### src/rtl/tx_frame_scheduler_if.sv
// ----------------------------------------------------------------------------
// tx_frame_scheduler_if
// Command/completion bus between the frame scheduler and the UDP/ARP TX
// engine.
//   tx_cmd_valid  scheduler -> engine  command valid
//   tx_cmd_ready  engine -> scheduler  engine accepts the command
//   tx_cmd_type   scheduler -> engine  00=ARP, 01=motor, 10=AD
//   tx_cmd_addr   scheduler -> engine  frame buffer base address
//   tx_cmd_len    scheduler -> engine  payload length in bytes
//   tx_done       engine -> scheduler  frame finished pulse
// master = scheduler side, slave = engine side.
// ----------------------------------------------------------------------------
interface tx_frame_scheduler_if #(
  parameter int C_AXI_ADDR_WIDTH = 32
) ();

  logic                        tx_cmd_valid;
  logic                        tx_cmd_ready;
  logic [1:0]                  tx_cmd_type;
  logic [C_AXI_ADDR_WIDTH-1:0] tx_cmd_addr;
  logic [15:0]                 tx_cmd_len;
  logic                        tx_done;

  modport master (
    output tx_cmd_valid,
    output tx_cmd_type,
    output tx_cmd_addr,
    output tx_cmd_len,
    input  tx_cmd_ready,
    input  tx_done
  );

  modport slave (
    input  tx_cmd_valid,
    input  tx_cmd_type,
    input  tx_cmd_addr,
    input  tx_cmd_len,
    output tx_cmd_ready,
    output tx_done
  );

endinterface

### src/rtl/tx_frame_scheduler.sv
// ----------------------------------------------------------------------------
// tx_frame_scheduler
// Shares the single UDP/ARP transmit engine between ARP replies, the motor
// status channel and the AD sample channel. One command is outstanding at a
// time; after completion an inter-frame gap is inserted before the next
// grant, and a watchdog recovers the scheduler if the engine never finishes.
//
// Ports
//   sys_clk             system clock
//   sys_rst_n           asynchronous active-low reset
//   trig_package_rst_i  synchronous abort pulse (returns to IDLE)
//   trig_arp_i          ARP reply request pulse
//   motor_req_i         motor frame request level, held until grant_motor_o
//   motor_len_i         motor payload bytes
//   ad_req_i            AD frame request level, held until grant_ad_o
//   ad_len_i            AD payload bytes
//   tx_if               command/completion bus to the TX engine (master)
//   grant_motor_o       one-cycle pulse: motor request consumed
//   grant_ad_o          one-cycle pulse: AD request consumed
//   timeout_err_o       one-cycle pulse: watchdog fired
//   sched_busy_o        high whenever the scheduler is not IDLE
// ----------------------------------------------------------------------------
module tx_frame_scheduler #(
  parameter int                          C_AXI_ADDR_WIDTH = 32,
  parameter logic [C_AXI_ADDR_WIDTH-1:0] C_ADDR_MOTOR2ETH = 32'h0000_0000,
  parameter logic [C_AXI_ADDR_WIDTH-1:0] C_ADDR_AD2ETH    = 32'h1000_0000,
  parameter logic [15:0]                 MAX_PAYLOAD      = 16'd1472,
  parameter int                          IFG_CYCLES       = 12,
  parameter int                          WATCH_DOG_WIDTH  = 12
) (
  input  logic                  sys_clk,
  input  logic                  sys_rst_n,
  input  logic                  trig_package_rst_i,
  input  logic                  trig_arp_i,
  input  logic                  motor_req_i,
  input  logic [15:0]           motor_len_i,
  input  logic                  ad_req_i,
  input  logic [15:0]           ad_len_i,
  tx_frame_scheduler_if.master  tx_if,
  output logic                  grant_motor_o,
  output logic                  grant_ad_o,
  output logic                  timeout_err_o,
  output logic                  sched_busy_o
);

  typedef enum logic [1:0] {
    S_IDLE,
    S_CMD,
    S_BUSY,
    S_GAP
  } state_t;

  localparam logic [1:0] TYPE_ARP   = 2'b00;
  localparam logic [1:0] TYPE_MOTOR = 2'b01;
  localparam logic [1:0] TYPE_AD    = 2'b10;

  // Watchdog fires on the cycle its count would reach all-ones, so the
  // scheduler spends exactly 2^WATCH_DOG_WIDTH-1 cycles in BUSY.
  localparam logic [WATCH_DOG_WIDTH-1:0] WD_LAST = {{(WATCH_DOG_WIDTH-1){1'b1}}, 1'b0};
  localparam logic [15:0] GAP_LAST = (IFG_CYCLES > 0) ? 16'(IFG_CYCLES - 1) : 16'd0;
  localparam bit HAS_GAP = (IFG_CYCLES > 0);

  state_t                      state_q, state_d;
  logic                        arpPend_q, arpPend_d;
  logic                        lastAd_q, lastAd_d;
  logic                        cmdValid_q, cmdValid_d;
  logic [1:0]                  cmdType_q, cmdType_d;
  logic [C_AXI_ADDR_WIDTH-1:0] cmdAddr_q, cmdAddr_d;
  logic [15:0]                 cmdLen_q, cmdLen_d;
  logic                        grantMotor_q, grantMotor_d;
  logic                        grantAd_q, grantAd_d;
  logic                        timeoutErr_q, timeoutErr_d;
  logic [WATCH_DOG_WIDTH-1:0]  wdog_q, wdog_d;
  logic [15:0]                 gap_q, gap_d;

  logic [15:0] motorLenClamped;
  logic [15:0] adLenClamped;
  logic        motorEff;
  logic        adEff;
  logic        pickMotor;
  logic        pickAd;
  state_t      afterBusy;

  assign motorLenClamped = (motor_len_i > MAX_PAYLOAD) ? MAX_PAYLOAD : motor_len_i;
  assign adLenClamped    = (ad_len_i > MAX_PAYLOAD) ? MAX_PAYLOAD : ad_len_i;

  // A requester sees its grant one cycle late and is still high during the
  // grant cycle; masking it there keeps a zero-length grant from being
  // consumed twice while the scheduler sits in IDLE.
  assign motorEff = motor_req_i & ~grantMotor_q;
  assign adEff    = ad_req_i & ~grantAd_q;

  // Round-robin between motor and AD: a lone requester always wins, on a tie
  // the channel not served last wins.
  assign pickMotor = motorEff & (~adEff | lastAd_q);
  assign pickAd    = adEff & ~pickMotor;

  assign afterBusy = HAS_GAP ? S_GAP : S_IDLE;

  // State and datapath registers.
  always_ff @(posedge sys_clk or negedge sys_rst_n) begin
    if (!sys_rst_n) begin
      state_q      <= S_IDLE;
      arpPend_q    <= 1'b0;
      lastAd_q     <= 1'b1;
      cmdValid_q   <= 1'b0;
      cmdType_q    <= TYPE_ARP;
      cmdAddr_q    <= '0;
      cmdLen_q     <= '0;
      grantMotor_q <= 1'b0;
      grantAd_q    <= 1'b0;
      timeoutErr_q <= 1'b0;
      wdog_q       <= '0;
      gap_q        <= '0;
    end else begin
      state_q      <= state_d;
      arpPend_q    <= arpPend_d;
      lastAd_q     <= lastAd_d;
      cmdValid_q   <= cmdValid_d;
      cmdType_q    <= cmdType_d;
      cmdAddr_q    <= cmdAddr_d;
      cmdLen_q     <= cmdLen_d;
      grantMotor_q <= grantMotor_d;
      grantAd_q    <= grantAd_d;
      timeoutErr_q <= timeoutErr_d;
      wdog_q       <= wdog_d;
      gap_q        <= gap_d;
    end
  end

  // Next-state and registered-output logic.
  always_comb begin
    state_d      = state_q;
    arpPend_d    = arpPend_q | trig_arp_i;
    lastAd_d     = lastAd_q;
    cmdValid_d   = cmdValid_q;
    cmdType_d    = cmdType_q;
    cmdAddr_d    = cmdAddr_q;
    cmdLen_d     = cmdLen_q;
    grantMotor_d = 1'b0;
    grantAd_d    = 1'b0;
    timeoutErr_d = 1'b0;
    wdog_d       = wdog_q;
    gap_d        = gap_q;

    if (trig_package_rst_i) begin
      // Abort wins over everything else this cycle; last_grant is kept.
      state_d    = S_IDLE;
      cmdValid_d = 1'b0;
      arpPend_d  = 1'b0;
      wdog_d     = '0;
      gap_d      = '0;
    end else begin
      case (state_q)
        S_IDLE: begin
          if (arpPend_q) begin
            state_d    = S_CMD;
            cmdValid_d = 1'b1;
            cmdType_d  = TYPE_ARP;
            cmdAddr_d  = '0;
            cmdLen_d   = '0;
          end else if (pickMotor) begin
            if (motor_len_i == 16'd0) begin
              // Empty frame: consume the request without using the engine.
              grantMotor_d = 1'b1;
              lastAd_d     = 1'b0;
            end else begin
              state_d    = S_CMD;
              cmdValid_d = 1'b1;
              cmdType_d  = TYPE_MOTOR;
              cmdAddr_d  = C_ADDR_MOTOR2ETH;
              cmdLen_d   = motorLenClamped;
            end
          end else if (pickAd) begin
            if (ad_len_i == 16'd0) begin
              grantAd_d = 1'b1;
              lastAd_d  = 1'b1;
            end else begin
              state_d    = S_CMD;
              cmdValid_d = 1'b1;
              cmdType_d  = TYPE_AD;
              cmdAddr_d  = C_ADDR_AD2ETH;
              cmdLen_d   = adLenClamped;
            end
          end
        end

        S_CMD: begin
          if (tx_if.tx_cmd_ready) begin
            state_d    = S_BUSY;
            cmdValid_d = 1'b0;
            wdog_d     = '0;
            case (cmdType_q)
              TYPE_MOTOR: begin
                grantMotor_d = 1'b1;
                lastAd_d     = 1'b0;
              end
              TYPE_AD: begin
                grantAd_d = 1'b1;
                lastAd_d  = 1'b1;
              end
              default: begin
                // A fresh trig_arp on the accept cycle keeps ARP pending.
                arpPend_d = trig_arp_i;
              end
            endcase
          end
        end

        S_BUSY: begin
          if (tx_if.tx_done) begin
            state_d = afterBusy;
            wdog_d  = '0;
            gap_d   = '0;
          end else if (wdog_q == WD_LAST) begin
            state_d      = afterBusy;
            timeoutErr_d = 1'b1;
            wdog_d       = '0;
            gap_d        = '0;
          end else begin
            wdog_d = wdog_q + 1'b1;
          end
        end

        S_GAP: begin
          if (gap_q == GAP_LAST) begin
            state_d = S_IDLE;
            gap_d   = '0;
          end else begin
            gap_d = gap_q + 16'd1;
          end
        end

        default: begin
          state_d = S_IDLE;
        end
      endcase
    end
  end

  assign tx_if.tx_cmd_valid = cmdValid_q;
  assign tx_if.tx_cmd_type  = cmdType_q;
  assign tx_if.tx_cmd_addr  = cmdAddr_q;
  assign tx_if.tx_cmd_len   = cmdLen_q;

  assign grant_motor_o = grantMotor_q;
  assign grant_ad_o    = grantAd_q;
  assign timeout_err_o = timeoutErr_q;
  assign sched_busy_o  = (state_q != S_IDLE);

endmodule

### src/flat_wrapper.sv
// flat-port wrapper written by rule: the top's interface ports become plain ports
module tx_frame_scheduler_flat 
#(
  parameter int                          C_AXI_ADDR_WIDTH = 32,
  parameter logic [C_AXI_ADDR_WIDTH-1:0] C_ADDR_MOTOR2ETH = 32'h0000_0000,
  parameter logic [C_AXI_ADDR_WIDTH-1:0] C_ADDR_AD2ETH    = 32'h1000_0000,
  parameter logic [15:0]                 MAX_PAYLOAD      = 16'd1472,
  parameter int                          IFG_CYCLES       = 12,
  parameter int                          WATCH_DOG_WIDTH  = 12
)
  (sys_clk, sys_rst_n, trig_package_rst_i, trig_arp_i, motor_req_i, motor_len_i, ad_req_i, ad_len_i, grant_motor_o, grant_ad_o, timeout_err_o, sched_busy_o, tx_if_tx_cmd_valid, tx_if_tx_cmd_type, tx_if_tx_cmd_addr, tx_if_tx_cmd_len, tx_if_tx_cmd_ready, tx_if_tx_done);
  tx_frame_scheduler_if #(.C_AXI_ADDR_WIDTH(C_AXI_ADDR_WIDTH)) tx_if_i ();
  input  logic sys_clk;
  input  logic sys_rst_n;
  input  logic trig_package_rst_i;
  input  logic trig_arp_i;
  input  logic motor_req_i;
  input  logic [15:0] motor_len_i;
  input  logic ad_req_i;
  input  logic [15:0] ad_len_i;
  output logic grant_motor_o;
  output logic grant_ad_o;
  output logic timeout_err_o;
  output logic sched_busy_o;
  output wire logic [$bits(tx_if_i.tx_cmd_valid)-1:0] tx_if_tx_cmd_valid;
  output wire logic [$bits(tx_if_i.tx_cmd_type)-1:0] tx_if_tx_cmd_type;
  output wire logic [$bits(tx_if_i.tx_cmd_addr)-1:0] tx_if_tx_cmd_addr;
  output wire logic [$bits(tx_if_i.tx_cmd_len)-1:0] tx_if_tx_cmd_len;
  input wire logic [$bits(tx_if_i.tx_cmd_ready)-1:0] tx_if_tx_cmd_ready;
  input wire logic [$bits(tx_if_i.tx_done)-1:0] tx_if_tx_done;
  assign tx_if_tx_cmd_valid = tx_if_i.tx_cmd_valid;
  assign tx_if_tx_cmd_type = tx_if_i.tx_cmd_type;
  assign tx_if_tx_cmd_addr = tx_if_i.tx_cmd_addr;
  assign tx_if_tx_cmd_len = tx_if_i.tx_cmd_len;
  assign tx_if_i.tx_cmd_ready = tx_if_tx_cmd_ready;
  assign tx_if_i.tx_done = tx_if_tx_done;
  tx_frame_scheduler #(.C_AXI_ADDR_WIDTH(C_AXI_ADDR_WIDTH), .C_ADDR_MOTOR2ETH(C_ADDR_MOTOR2ETH), .C_ADDR_AD2ETH(C_ADDR_AD2ETH), .MAX_PAYLOAD(MAX_PAYLOAD), .IFG_CYCLES(IFG_CYCLES), .WATCH_DOG_WIDTH(WATCH_DOG_WIDTH)) u_core (.sys_clk(sys_clk), .sys_rst_n(sys_rst_n), .trig_package_rst_i(trig_package_rst_i), .trig_arp_i(trig_arp_i), .motor_req_i(motor_req_i), .motor_len_i(motor_len_i), .ad_req_i(ad_req_i), .ad_len_i(ad_len_i), .tx_if(tx_if_i), .grant_motor_o(grant_motor_o), .grant_ad_o(grant_ad_o), .timeout_err_o(timeout_err_o), .sched_busy_o(sched_busy_o));
endmodule
### config.mk
export PLATFORM = asap7
export DESIGN_NAME = tx_frame_scheduler_flat
export DESIGN_NICKNAME = d
export VERILOG_FILES = /design/src/rtl/tx_frame_scheduler_if.sv /design/src/rtl/tx_frame_scheduler.sv /design/src/flat_wrapper.sv
export SDC_FILE = /design/constraint.sdc
export NUM_CORES = 1
export LEC_CHECK = 0
export BUFFER_PORTS_ARGS = -buffer_cell BUFx2_ASAP7_75t_R
export CORE_AREA = 1 1 11.8 10.9
export CORNER = BC
export DETAILED_ROUTE_END_ITERATION = 12
export DIE_AREA = 0 0 12.8 11.9
export GPL_TIMING_DRIVEN = 0
export HOLD_SLACK_MARGIN = 8.0
export PLACE_DENSITY = 0.79
export SYNTH_ARGS = -nofsm -noshare
export SYNTH_HDL_FRONTEND = slang
export SYNTH_SLANG_ARGS = --single-unit
### constraint.sdc
# times in ps, capacitances in fF
create_clock -name sys_clk -period 300 [get_ports sys_clk]
set_input_delay 15 -clock sys_clk [delete_from_list [all_inputs] [get_ports sys_clk]]
set_output_delay 15 -clock sys_clk [all_outputs]
set_load 10 [all_outputs]
==> results of run 1 <==
-- stage by stage --
step,hold slack [ps],setup slack (ps),power [mW],std cells
2_1_floorplan,-10.8,56.1,0.725,422
6_report,8.89,38.8,0.972,583
3_5_place_dp,32.3,45.8,0.820,552
4_1_cts,8.25,42.2,0.974,583
3_3_place_gp,33.0,46.6,0.816,552
5_1_grt,8.21,36.9,1.00,583
-- cells in the final DEF, fill, tap and decap left out --
master / n
TIELOx1: 36
OR2x2: 6
DFFASRHQNx1: 49
AOI21x1: 4
NAND2x1: 16
OAI21x1: 11
INVx1: 37
INVx3: 1
AO22x2: 1
BUFx3: 2
OR3x2: 1
AND3x1: 22
AND2x2: 17
AO21x1: 15
BUFx6f: 1
BUFx8: 1
AO221x1: 9
OA211x2: 4
OA21x2: 17
OR3x1: 20
BUFx4: 5
AND4x1: 7
NOR3x1: 4
OR2x4: 1
NOR2x1: 6
XOR2x2: 10
BUFx2: 125
OR5x1: 8
OR3x4: 1
TIEHIx1: 49
AND5x1: 3
OA31x2: 1
AND3x2: 2
AO211x2: 2
XNOR2x2: 4
OR4x1: 13
-- power by group through the flow --
| stage | sequential, mW | combinational, mW | clock [mW] |
|---|---|---|---|
| floorplan | 0.274 | 0.451 | 0 |
| detailed placement | 0.278 | 0.542 | 0 |
| finish | 0.272 | 0.561 | 0.139 |
| CTS | 0.272 | 0.560 | 0.141 |
| global placement | 0.277 | 0.539 | 0 |
| global route | 0.275 | 0.580 | 0.147 |
-- state kept, by name (all words and copies together) (netlist names) --
signal	cells
u_core.arpPend_q	1
u_core.gap_q	16
u_core.tx_if.tx_cmd_addr	1
u_core.lastAd_q	1
u_core.tx_if.tx_cmd_type	1
u_core.timeout_err_o	1
u_core.grant_ad_o	1
u_core.tx_if.tx_cmd_valid	1
u_core.grant_motor_o	1
u_core.wdog_q	12
u_core.tx_if.tx_cmd_len	11
u_core.state_q	2
-- worst min-delay path: stages --
cell,delay [ps]
BUFx2,10
BUFx2,17
OAI21x1,8
AO21x1,14
-- final cells by class --
class | count | area share (%)
Timing Repair Buffer | 81 | 10.2
Inverter | 37 | 2.79
Tap cell | 72 | 3.62
Clock buffer | 7 | 1.31
Clock inverter | 1 | 0.126
Buffer | 46 | 5.96
Sequential cell | 49 | 32.0
Multi-Input combinational cell | 205 | 37.6
Tie cell | 85 | 6.41
-- logic make-up after synthesis --
logic type | share of synthesized area, %
other | 0.192
DFF | 40.8
xor gates and xnor gates | 4.93
AOI/OAI and AO/OA | 16.3
buffers and inverters | 11.1
and+or+nand+nor | 26.6
-- synthesized netlist by cell type (9+ instances only) --
library cell,instances,area (um2)
AND2x2,17,1.49
NAND2x1,16,1.40
AO21x1,15,1.31
AO221x1,9,1.31
XOR2x2,10,1.60
OR3x1,20,1.75
OR4x1,13,1.33
DFFASRHQNx1,49,18.6
OA21x2,17,1.74
OAI21x1,11,1.28
INVx1,37,1.62
BUFx2,43,3.13
AND3x1,22,1.92
-- path summary, 6_finish.rpt --
| path | from | to | slack (ps) | cells after the start |
|---|---|---|---|---|
| worst max register to register | u_core.wdog_q[9] | u_core.gap_q[15] | 39 | 7 |
| worst min register to register | u_core.lastAd_q | u_core.lastAd_q | 40 | 1 |
| worst min-delay path | trig_package_rst_i | u_core.tx_if.tx_cmd_valid | 9 | 4 |
| max in group asynchronous | sys_rst_n | u_core.lastAd_q | 230 | 2 |
| min in group asynchronous | sys_rst_n | u_core.wdog_q[7] | 13 | 2 |
| worst max-delay path | u_core.wdog_q[9] | u_core.gap_q[15] | 39 | 7 |
-- metal layers --
metal	part of all wire, %	track usage [%]	wire length (um)	vias up
M1	-	-	-	1401
M2	36	15.4	330	1899
M3	48	14.9	433	216
M4	9.4	2.38	85	62
M5	6.5	2.83	59	0
M6	0	0	0	0
M7	0	0	0	-
==> flow_summary.yaml, run 1 <==
global_route:
  grt_overflow: 0
  grtUsageTotal_pct: 7.26
  grt_pass1_vias: 3418
  grt_max_degree: 50
  grt_pass1_wl_mm: 1.48
synth:
  ys.flop_type: "DFFASRHQNx1"
  yosysSeqAreaShare_pct: 40.8
  syn_inst: 339
  avgSynthCellArea_um2: 0.134
  yosysWarningCount: 1
  synth_cell_type_count: 33
  async_flop_share_pct: 100
  ys_seq_elements: 49
  syn_area_um2: 45.5
pwr:
  ir_drop_uv: 6450
  switching_share_pct: 47.8
  leakage_nw: 28.2
  p_per_area_nw_per_um2: 16800
  internal-power_uw: 508
  pwr-share-comb_pct: 57.7
  p_clk_share_pct: 14.3
  pwr-share-seq_pct: 28.0
  p_switching_uw: 465
timing:
  min_period_over_period_pct: 87.1
  worstMarginPinSlew_ps: 160
  slew_violations: 0
  fmax_mhz: 3830
  rsz0062_at_grt: "no"
  finClkSkew_ps: 2.99
  fin_setup_tns_ps: 0
  layout_min_cycle_time_ps: 261
  final_hold_viol_count: 0
  setup_viol: 0
  max-slew-margin-rel_pct: 50.0
clocking:
  clockBufferDepth: 2
  postCtsSetupBuffers: 0
  post_cts_resized: 0
  numCtsBuffers: 5
  clock-root-buffer: "BUFx4"
  clock_latency_ps: 43
  ctsHtreeMaxLevel: 2
  clk_pin_slew_worst_paths_ps: 21
  cts_tree: "done"
  ctsHoldBuffers: 23
  numClockSinks: 49
setup_path:
  start_kind: "register"
  cp_data_required_time_ps: 330
  critPathKind: "reg -> reg"
  arrival_ps: 292
  worst-path-buf-inv: 1
  critPathMaxFanout: 10
  cp_top_family: "simple AND/OR/NAND/NOR gates"
  critical_path.endpoint_type: "register"
  critPathMaxStageDelay_ps: 56
  slowest_stage: "DFFASRHQNx1"
  worstPathCellList: "OR5x1 > OR5x1 > AO22x2 > BUFx6f > OR4x1 > XOR2x2 > AND2x2"
  critPathMostFrequentCell: "OR5x1"
finish:
  fin_area_um2: 58.0
  area_growth_syn_to_layout_pct: 27.4
  antenna_cells: 0
  drive_gt1_share_pct: 39.5
  final_core_util_pct: 55.5
  fillers: 536
  nets: 550
  ff_latch_area_um2: 18.6
  multiInputGateArea_um2: 21.8
routing:
  postRouteAntennaNets: 0
  totalWireLength_um: 909
  drc: 0
  drtIter0Drc: 121
  wl_per_cell_um: 1.56
  first_pass_iters: 3
  num_vias: 3578
  drt-vias-per-instance: 6.14
run:
  maxCapViolCount: 0
floorplanning:
  start_util_pct: 43.6
  core_um2: 104
  rows: 36
  die_area_um2: 152
  die_h_um: 11.9
  boundaryPins: 95
  dieWidth_um: 12.8
placed_design:
  dp_hpwl_um: 705
  numPortBuffers: 58
  routabilityCongestion: 0.530
  placed_cell_area_um2: 55.5
hold_path:
  hp-class: "in -> reg"
outcome:
  status: "complete, no violations"
No activity file was read; power rests on OpenSTA's default activity.
==> run 2, diff against run 1 <==
--- a/config.mk
+++ b/config.mk
@@ -12,7 +12,7 @@
 export DIE_AREA = 0 0 12.8 11.9
 export GPL_TIMING_DRIVEN = 0
 export HOLD_SLACK_MARGIN = 8.0
-export PLACE_DENSITY = 0.79
+export PLACE_DENSITY = 0.82
 export SYNTH_ARGS = -nofsm -noshare
 export SYNTH_HDL_FRONTEND = slang
 export SYNTH_SLANG_ARGS = --single-unit
==> constraint.sdc (replaced) <==
# times in ps, capacitances in fF
create_clock -name sys_clk -period 239 [get_ports sys_clk]
set_input_delay 11.95 -clock sys_clk [delete_from_list [all_inputs] [get_ports sys_clk]]
set_output_delay 11.95 -clock sys_clk [all_outputs]
set_load 10 [all_outputs]
==> run 2 against run 1 <==
Compared with the run above:
- clock skew grew 0.99 ps
- hold slack lost 4.9 ps
- design area grew 3.3%
- register-to-register slack lost 37 ps
- global-route usage grew 0.47 points
- critical path type unchanged
- fmax grew 10%
- clock-buffer cell count is the same
- core utilization grew 1.8 points
- first-iteration DRC count shrank 14%
- clock power grew 24%
- sequential share of layout area shrank 1.0 points
- largest power group unchanged
- setup slack lost 37 ps
==> flow_summary.yaml, run 2 (synthesized netlist as in run 1, its figures left out) <==
pwr:
  p_per_area_nw_per_um2: 20500
  leakage_nw: 30.4
  ir_drop_uv: 9150
setup_path:
  critPathMaxFanout: 8
  cp-endpoint: "u_core.gap_q[15]"
  rr_startpoint: "u_core.wdog_q[7]"
  startpoint: "u_core.wdog_q[7]"
  rr_worst_depth: 7
  start_kind: "register"
  timing.rr.end: "u_core.gap_q[15]"
  critical_path.endpoint_type: "register"
  critPathKind: "reg -> reg"
  arrival_ps: 268
  r2r_setup_slack_ps: 2
  cp_data_required_time_ps: 269
floorplanning:
  boundaryPins: 95
  rows: 36
  die_area_um2: 152
  dieWidth_um: 12.8
  die_h_um: 11.9
  start_util_pct: 43.6
  core_um2: 104
routing:
  num_vias: 3716
  first_pass_iters: 3
  wl_m2_um: 335
  totalWireLength_um: 951
  postRouteAntennaNets: 0
  wl_m4_um: 118
  drc: 0
  drt-vias-per-instance: 6.12
  wl_m3_um: 448
  drtIter0Drc: 104
  wl_per_cell_um: 1.57
timing:
  fmax_mhz: 4210
  setup_viol: 0
  finClkSkew_ps: 3.98
  hold_ws_ps: 3.98
  rsz0062_at_grt: "yes"
  layout_min_cycle_time_ps: 237
  worstMarginPinSlew_ps: 172
  slew_violations: 0
  fin_setup_tns_ps: 0
  final_hold_viol_count: 0
  max-slew-margin-rel_pct: 46.3
  min_period_over_period_pct: 99.3
finish:
  fillers: 548
  ff_latch_area_um2: 18.6
  regMostFlops: "u_core.gap_q"
  final_core_util_pct: 57.4
  multiInputGateArea_um2: 21.8
  drive_gt1_share_pct: 42.2
  largest_reg_flops: 16
  final_cell_mix: "BUFx2 (137), DFFASRHQNx1 (49), TIEHIx1 (49), INVx1 (37), TIELOx1 (36)"
  nets: 574
  antenna_cells: 0
  area_growth_syn_to_layout_pct: 31.6
  layout_commonest_cell: "BUFx2"
global_route:
  grt_use_m2_pct: 16.8
  grtUsageTotal_pct: 7.73
  use_m4_pct: 3.27
  grt_overflow: 0
  grtUsagem3_pct: 15.6
  grt_max_degree: 50
  grt_most_used_layer: "M2"
  grt_pass1_vias: 3553
  grt_pass1_wl_mm: 1.57
clocking:
  clock-root-buffer: "BUFx4"
  cts_tree: "done"
  ctsHtreeMaxLevel: 2
  clock_latency_ps: 44
  numClockSinks: 49
  numCtsBuffers: 5
  clk_pin_slew_worst_paths_ps: 20
  clockBufferDepth: 2
outcome:
  status: "complete, no violations"
placed_design:
  dp_hpwl_um: 724
  numPortBuffers: 58
  routabilityCongestion: 0.550
hold_path:
  hp-class: "in -> async"
run:
  maxCapViolCount: 0
-- run 2: through the flow --
step	worst slack [ps]	cells	area [um2]	total power, mW
after floorplan	0.895	422	49.1	0.910
after global placement	-8.42	552	55.5	1.02
after detailed placement	-10.1	552	55.5	1.03
after CTS	0.186	605	59.7	1.23
after global routing	-1.52	607	59.9	1.27
final	1.64	607	59.9	1.23
-- run 2: how the worst min path moves through the flow --
stage | start | cells past startpoint | slack, ps | to
after floorplan | sys_rst_n | 0 | -14 | u_core.lastAd_q
after detailed placement | trig_arp_i | 2 | 30 | u_core.arpPend_q
final | sys_rst_n | 2 | 4 | u_core.wdog_q[1]
after global placement | trig_arp_i | 2 | 30 | u_core.arpPend_q
after global routing | ad_len_i[5] | 4 | 8 | u_core.tx_if.tx_cmd_len[5]
after CTS | ad_len_i[5] | 4 | 8 | u_core.tx_if.tx_cmd_len[5]
-- run 2: metal layers --
metal,vias up,share of wire [%]
M1,1449,-
M2,1963,35
M3,250,47
M4,54,12
M5,0,5.2
M6,0,0
M7,-,0
-- run 2: where the power goes --
part / switching (mW) / internal, mW / leakage, nW
sequential: 0.0320 / 0.309 / 5.21
combinational: 0.456 / 0.260 / 24.6
clock: 0.0954 / 0.0767 / 0.625
-- run 2: final cells by class --
cell class                      count  share of cell area [%]
Buffer                             46                    5.77
Timing Repair Buffer              105                    13.1
Multi-Input combinational cell    205                    36.4
Clock buffer                        7                    1.27
Tie cell                           85                    6.21
Tap cell                           72                    3.50
Sequential cell                    49                    31.0
Clock inverter                      1                   0.122
Inverter                           37                    2.70
-- run 2: timing repair --
action / 4_1_cts / 5_1_grt
endpoints found under the hold margin: 63 / 0
setup buffers: 10 / 2
endpoints found under the setup margin: 8 / 5
pin swaps: 6 / 5
hold buffers: 35 / 0
gates resized for setup: 0 / 0
-- run 2: critical path: stages (launching register included) --
cell and delay (ps):
DFFASRHQNx1 52, OR2x2 24, OR5x1 36, AO22x2 26, BUFx6f 17, OR4x1 29
XOR2x2 25, AND2x2 14
==> run 3, diff against run 2 <==
--- a/config.mk
+++ b/config.mk
@@ -11,8 +11,8 @@
 export DETAILED_ROUTE_END_ITERATION = 12
 export DIE_AREA = 0 0 12.8 11.9
 export GPL_TIMING_DRIVEN = 0
-export HOLD_SLACK_MARGIN = 8.0
 export PLACE_DENSITY = 0.82
+export SLEW_MARGIN = 20
 export SYNTH_ARGS = -nofsm -noshare
 export SYNTH_HDL_FRONTEND = slang
 export SYNTH_SLANG_ARGS = --single-unit
==> constraint.sdc (replaced) <==
# times in ps, capacitances in fF
create_clock -name sys_clk -period 239 [get_ports sys_clk]
set_input_delay 11.95 -clock sys_clk [delete_from_list [all_inputs] [get_ports sys_clk]]
set_output_delay 11.95 -clock sys_clk [all_outputs]
set_load 5 [all_outputs]
==> run 3 against run 2 <==
Compared with the run above:
- non-clock buffer count is 12 lower
- wire length is 2.9% lower
- total power is 10% lower
- setup slack better by 0.47 ps
- die area stayed put
- final cell count is 2.0% lower
- critical path depth stayed put
- via count is 2.6% lower
- the run now ends with negative hold slack unresolved
- combinational power is 17% lower
- highest routed layer unchanged
- design area is 1.4% lower
- clock-buffer cell count stayed put
- critical endpoint unchanged
==> flow_summary.yaml, run 3 (synthesized netlist as in run 1, its figures left out) <==
outcome:
  status: "finished, violations left"
  violations: "negative hold slack"
setup_path:
  critPathKind: "reg -> reg"
  crit_cells: 7
  cp_top_family: "simple AND/OR/NAND/NOR gates"
  arrival_ps: 267
  critPathMaxFanout: 8
  cp_data_required_time_ps: 269
  critPathMaxStageDelay_ps: 52
  start_kind: "register"
  rr_worst_depth: 7
  worstPathCellList: "OR2x2 > OR5x1 > AO22x2 > BUFx6f > OR4x1 > XOR2x2 > AND2x2"
  worst-path-buf-inv: 1
  critical_path.endpoint_type: "register"
  slowest_stage: "DFFASRHQNx1"
timing:
  fmax_mhz: 4220
  setup_viol: 0
  hold_ws_ps: -2.81
  layout_min_cycle_time_ps: 237
  finClkSkew_ps: 3.36
  slew_violations: 0
  final_hold_viol_count: 8
  worstMarginPinSlew_ps: 160
  rsz0062_at_grt: "yes"
  max-slew-margin-rel_pct: 49.9
  min_period_over_period_pct: 99.1
finish:
  area_growth_syn_to_layout_pct: 29.8
  fin_cells: 595
  nets: 562
  drive_gt1_share_pct: 40.9
  largest_reg_flops: 16
  antenna_cells: 0
  layout_commonest_cell: "BUFx2"
  final_cell_mix: "BUFx2 (123), DFFASRHQNx1 (49), TIEHIx1 (49), INVx1 (37), TIELOx1 (36)"
  final_core_util_pct: 56.5
  regMostFlops: "u_core.gap_q"
clocking:
  numClockSinks: 49
  clk_pin_slew_worst_paths_ps: 20
  clock-root-buffer: "BUFx4"
  clock_latency_ps: 43
  ctsHtreeMaxLevel: 2
  cts_tree: "done"
  post_cts_resized: 0
  numCtsBuffers: 5
  clockBufferDepth: 2
routing:
  wl_m4_um: 106
  totalWireLength_um: 923
  wl_m2_um: 328
  drtIter0Drc: 104
  top_layer: "M5"
  postRouteAntennaNets: 0
  drt-vias-per-instance: 6.09
  num_vias: 3621
  wl_m3_um: 437
  wl_per_cell_um: 1.55
  first_pass_iters: 4
  drc: 0
global_route:
  grt_pass1_vias: 3483
  grt_pass1_wl_mm: 1.52
  grt_max_degree: 50
  grtUsageTotal_pct: 7.45
  grt_overflow: 0
floorplanning:
  rows: 36
  die_h_um: 11.9
  die_area_um2: 152
  start_util_pct: 43.6
  core_um2: 104
  dieWidth_um: 12.8
  boundaryPins: 95
placed_design:
  place_inst: 552
  numPortBuffers: 58
  routabilityCongestion: 0.550
  dp_hpwl_um: 724
pwr:
  total_power_mw: 1.10
  p_per_area_nw_per_um2: 18700
  leakage_nw: 30.1
  ir_drop_uv: 6880
hold_path:
  hp-class: "in -> async"
run:
  maxCapViolCount: 0
[run 3: worst paths after layout]
kind	end	start	slack, ps
min in group sys_clk	u_core.tx_if.tx_cmd_valid	trig_package_rst_i	6
max in group asynchronous	u_core.lastAd_q	sys_rst_n	188
max reg2reg	u_core.gap_q[15]	u_core.wdog_q[7]	2
max	u_core.gap_q[15]	u_core.wdog_q[7]	2
min	u_core.wdog_q[1]	sys_rst_n	-3
min reg2reg	u_core.tx_if.tx_cmd_len[6]	u_core.tx_if.tx_cmd_len[6]	40
[run 3: power breakdown]
group,internal (mW),total (mW),switching [mW]
Clock,0.0767,0.171,0.0943
Sequential,0.309,0.341,0.0319
Combinational,0.255,0.592,0.337
Total,0.641,1.10,0.463
[run 3: metal layers]
layer	up-vias	GRT usage, %
M7	-	0
M6	0	0
M5	0	2.30
M4	56	3.19
M3	226	14.9
M2	1914	16.1
M1	1425	-
[run 3: per-stage QoR]
step                hold slack (ps)  TNS (ps)  setup WS, ps  instance area (um2)
finish                        -2.81         0          2.11                 59.1
global route                   2.65     -1.36        -0.957                 59.1
CTS                           0.429         0         0.184                 58.7
detailed placement             30.5     -29.8         -10.1                 55.5
global placement               30.2     -25.0         -8.42                 55.5
floorplan                     -13.8         0         0.895                 49.1
[run 3: layout make-up]
| class | count | area, um2 |
|---|---|---|
| Buffer | 46 | 3.46 |
| Clock buffer | 7 | 0.758 |
| Clock inverter | 1 | 0.0729 |
| Fill cell | 558 | 45.4 |
| Inverter | 37 | 1.62 |
| Multi-Input combinational cell | 205 | 21.8 |
| Sequential cell | 49 | 18.6 |
| Tap cell | 72 | 2.10 |
| Tie cell | 85 | 3.72 |
| Timing Repair Buffer | 93 | 6.98 |
[run 3: repair_timing]
action,in CTS,in global routing
endpoints found under the setup margin,8,5
hold buffers,21,0
setup buffers,10,4
endpoints found under the hold margin,12,0
pin swaps,6,5
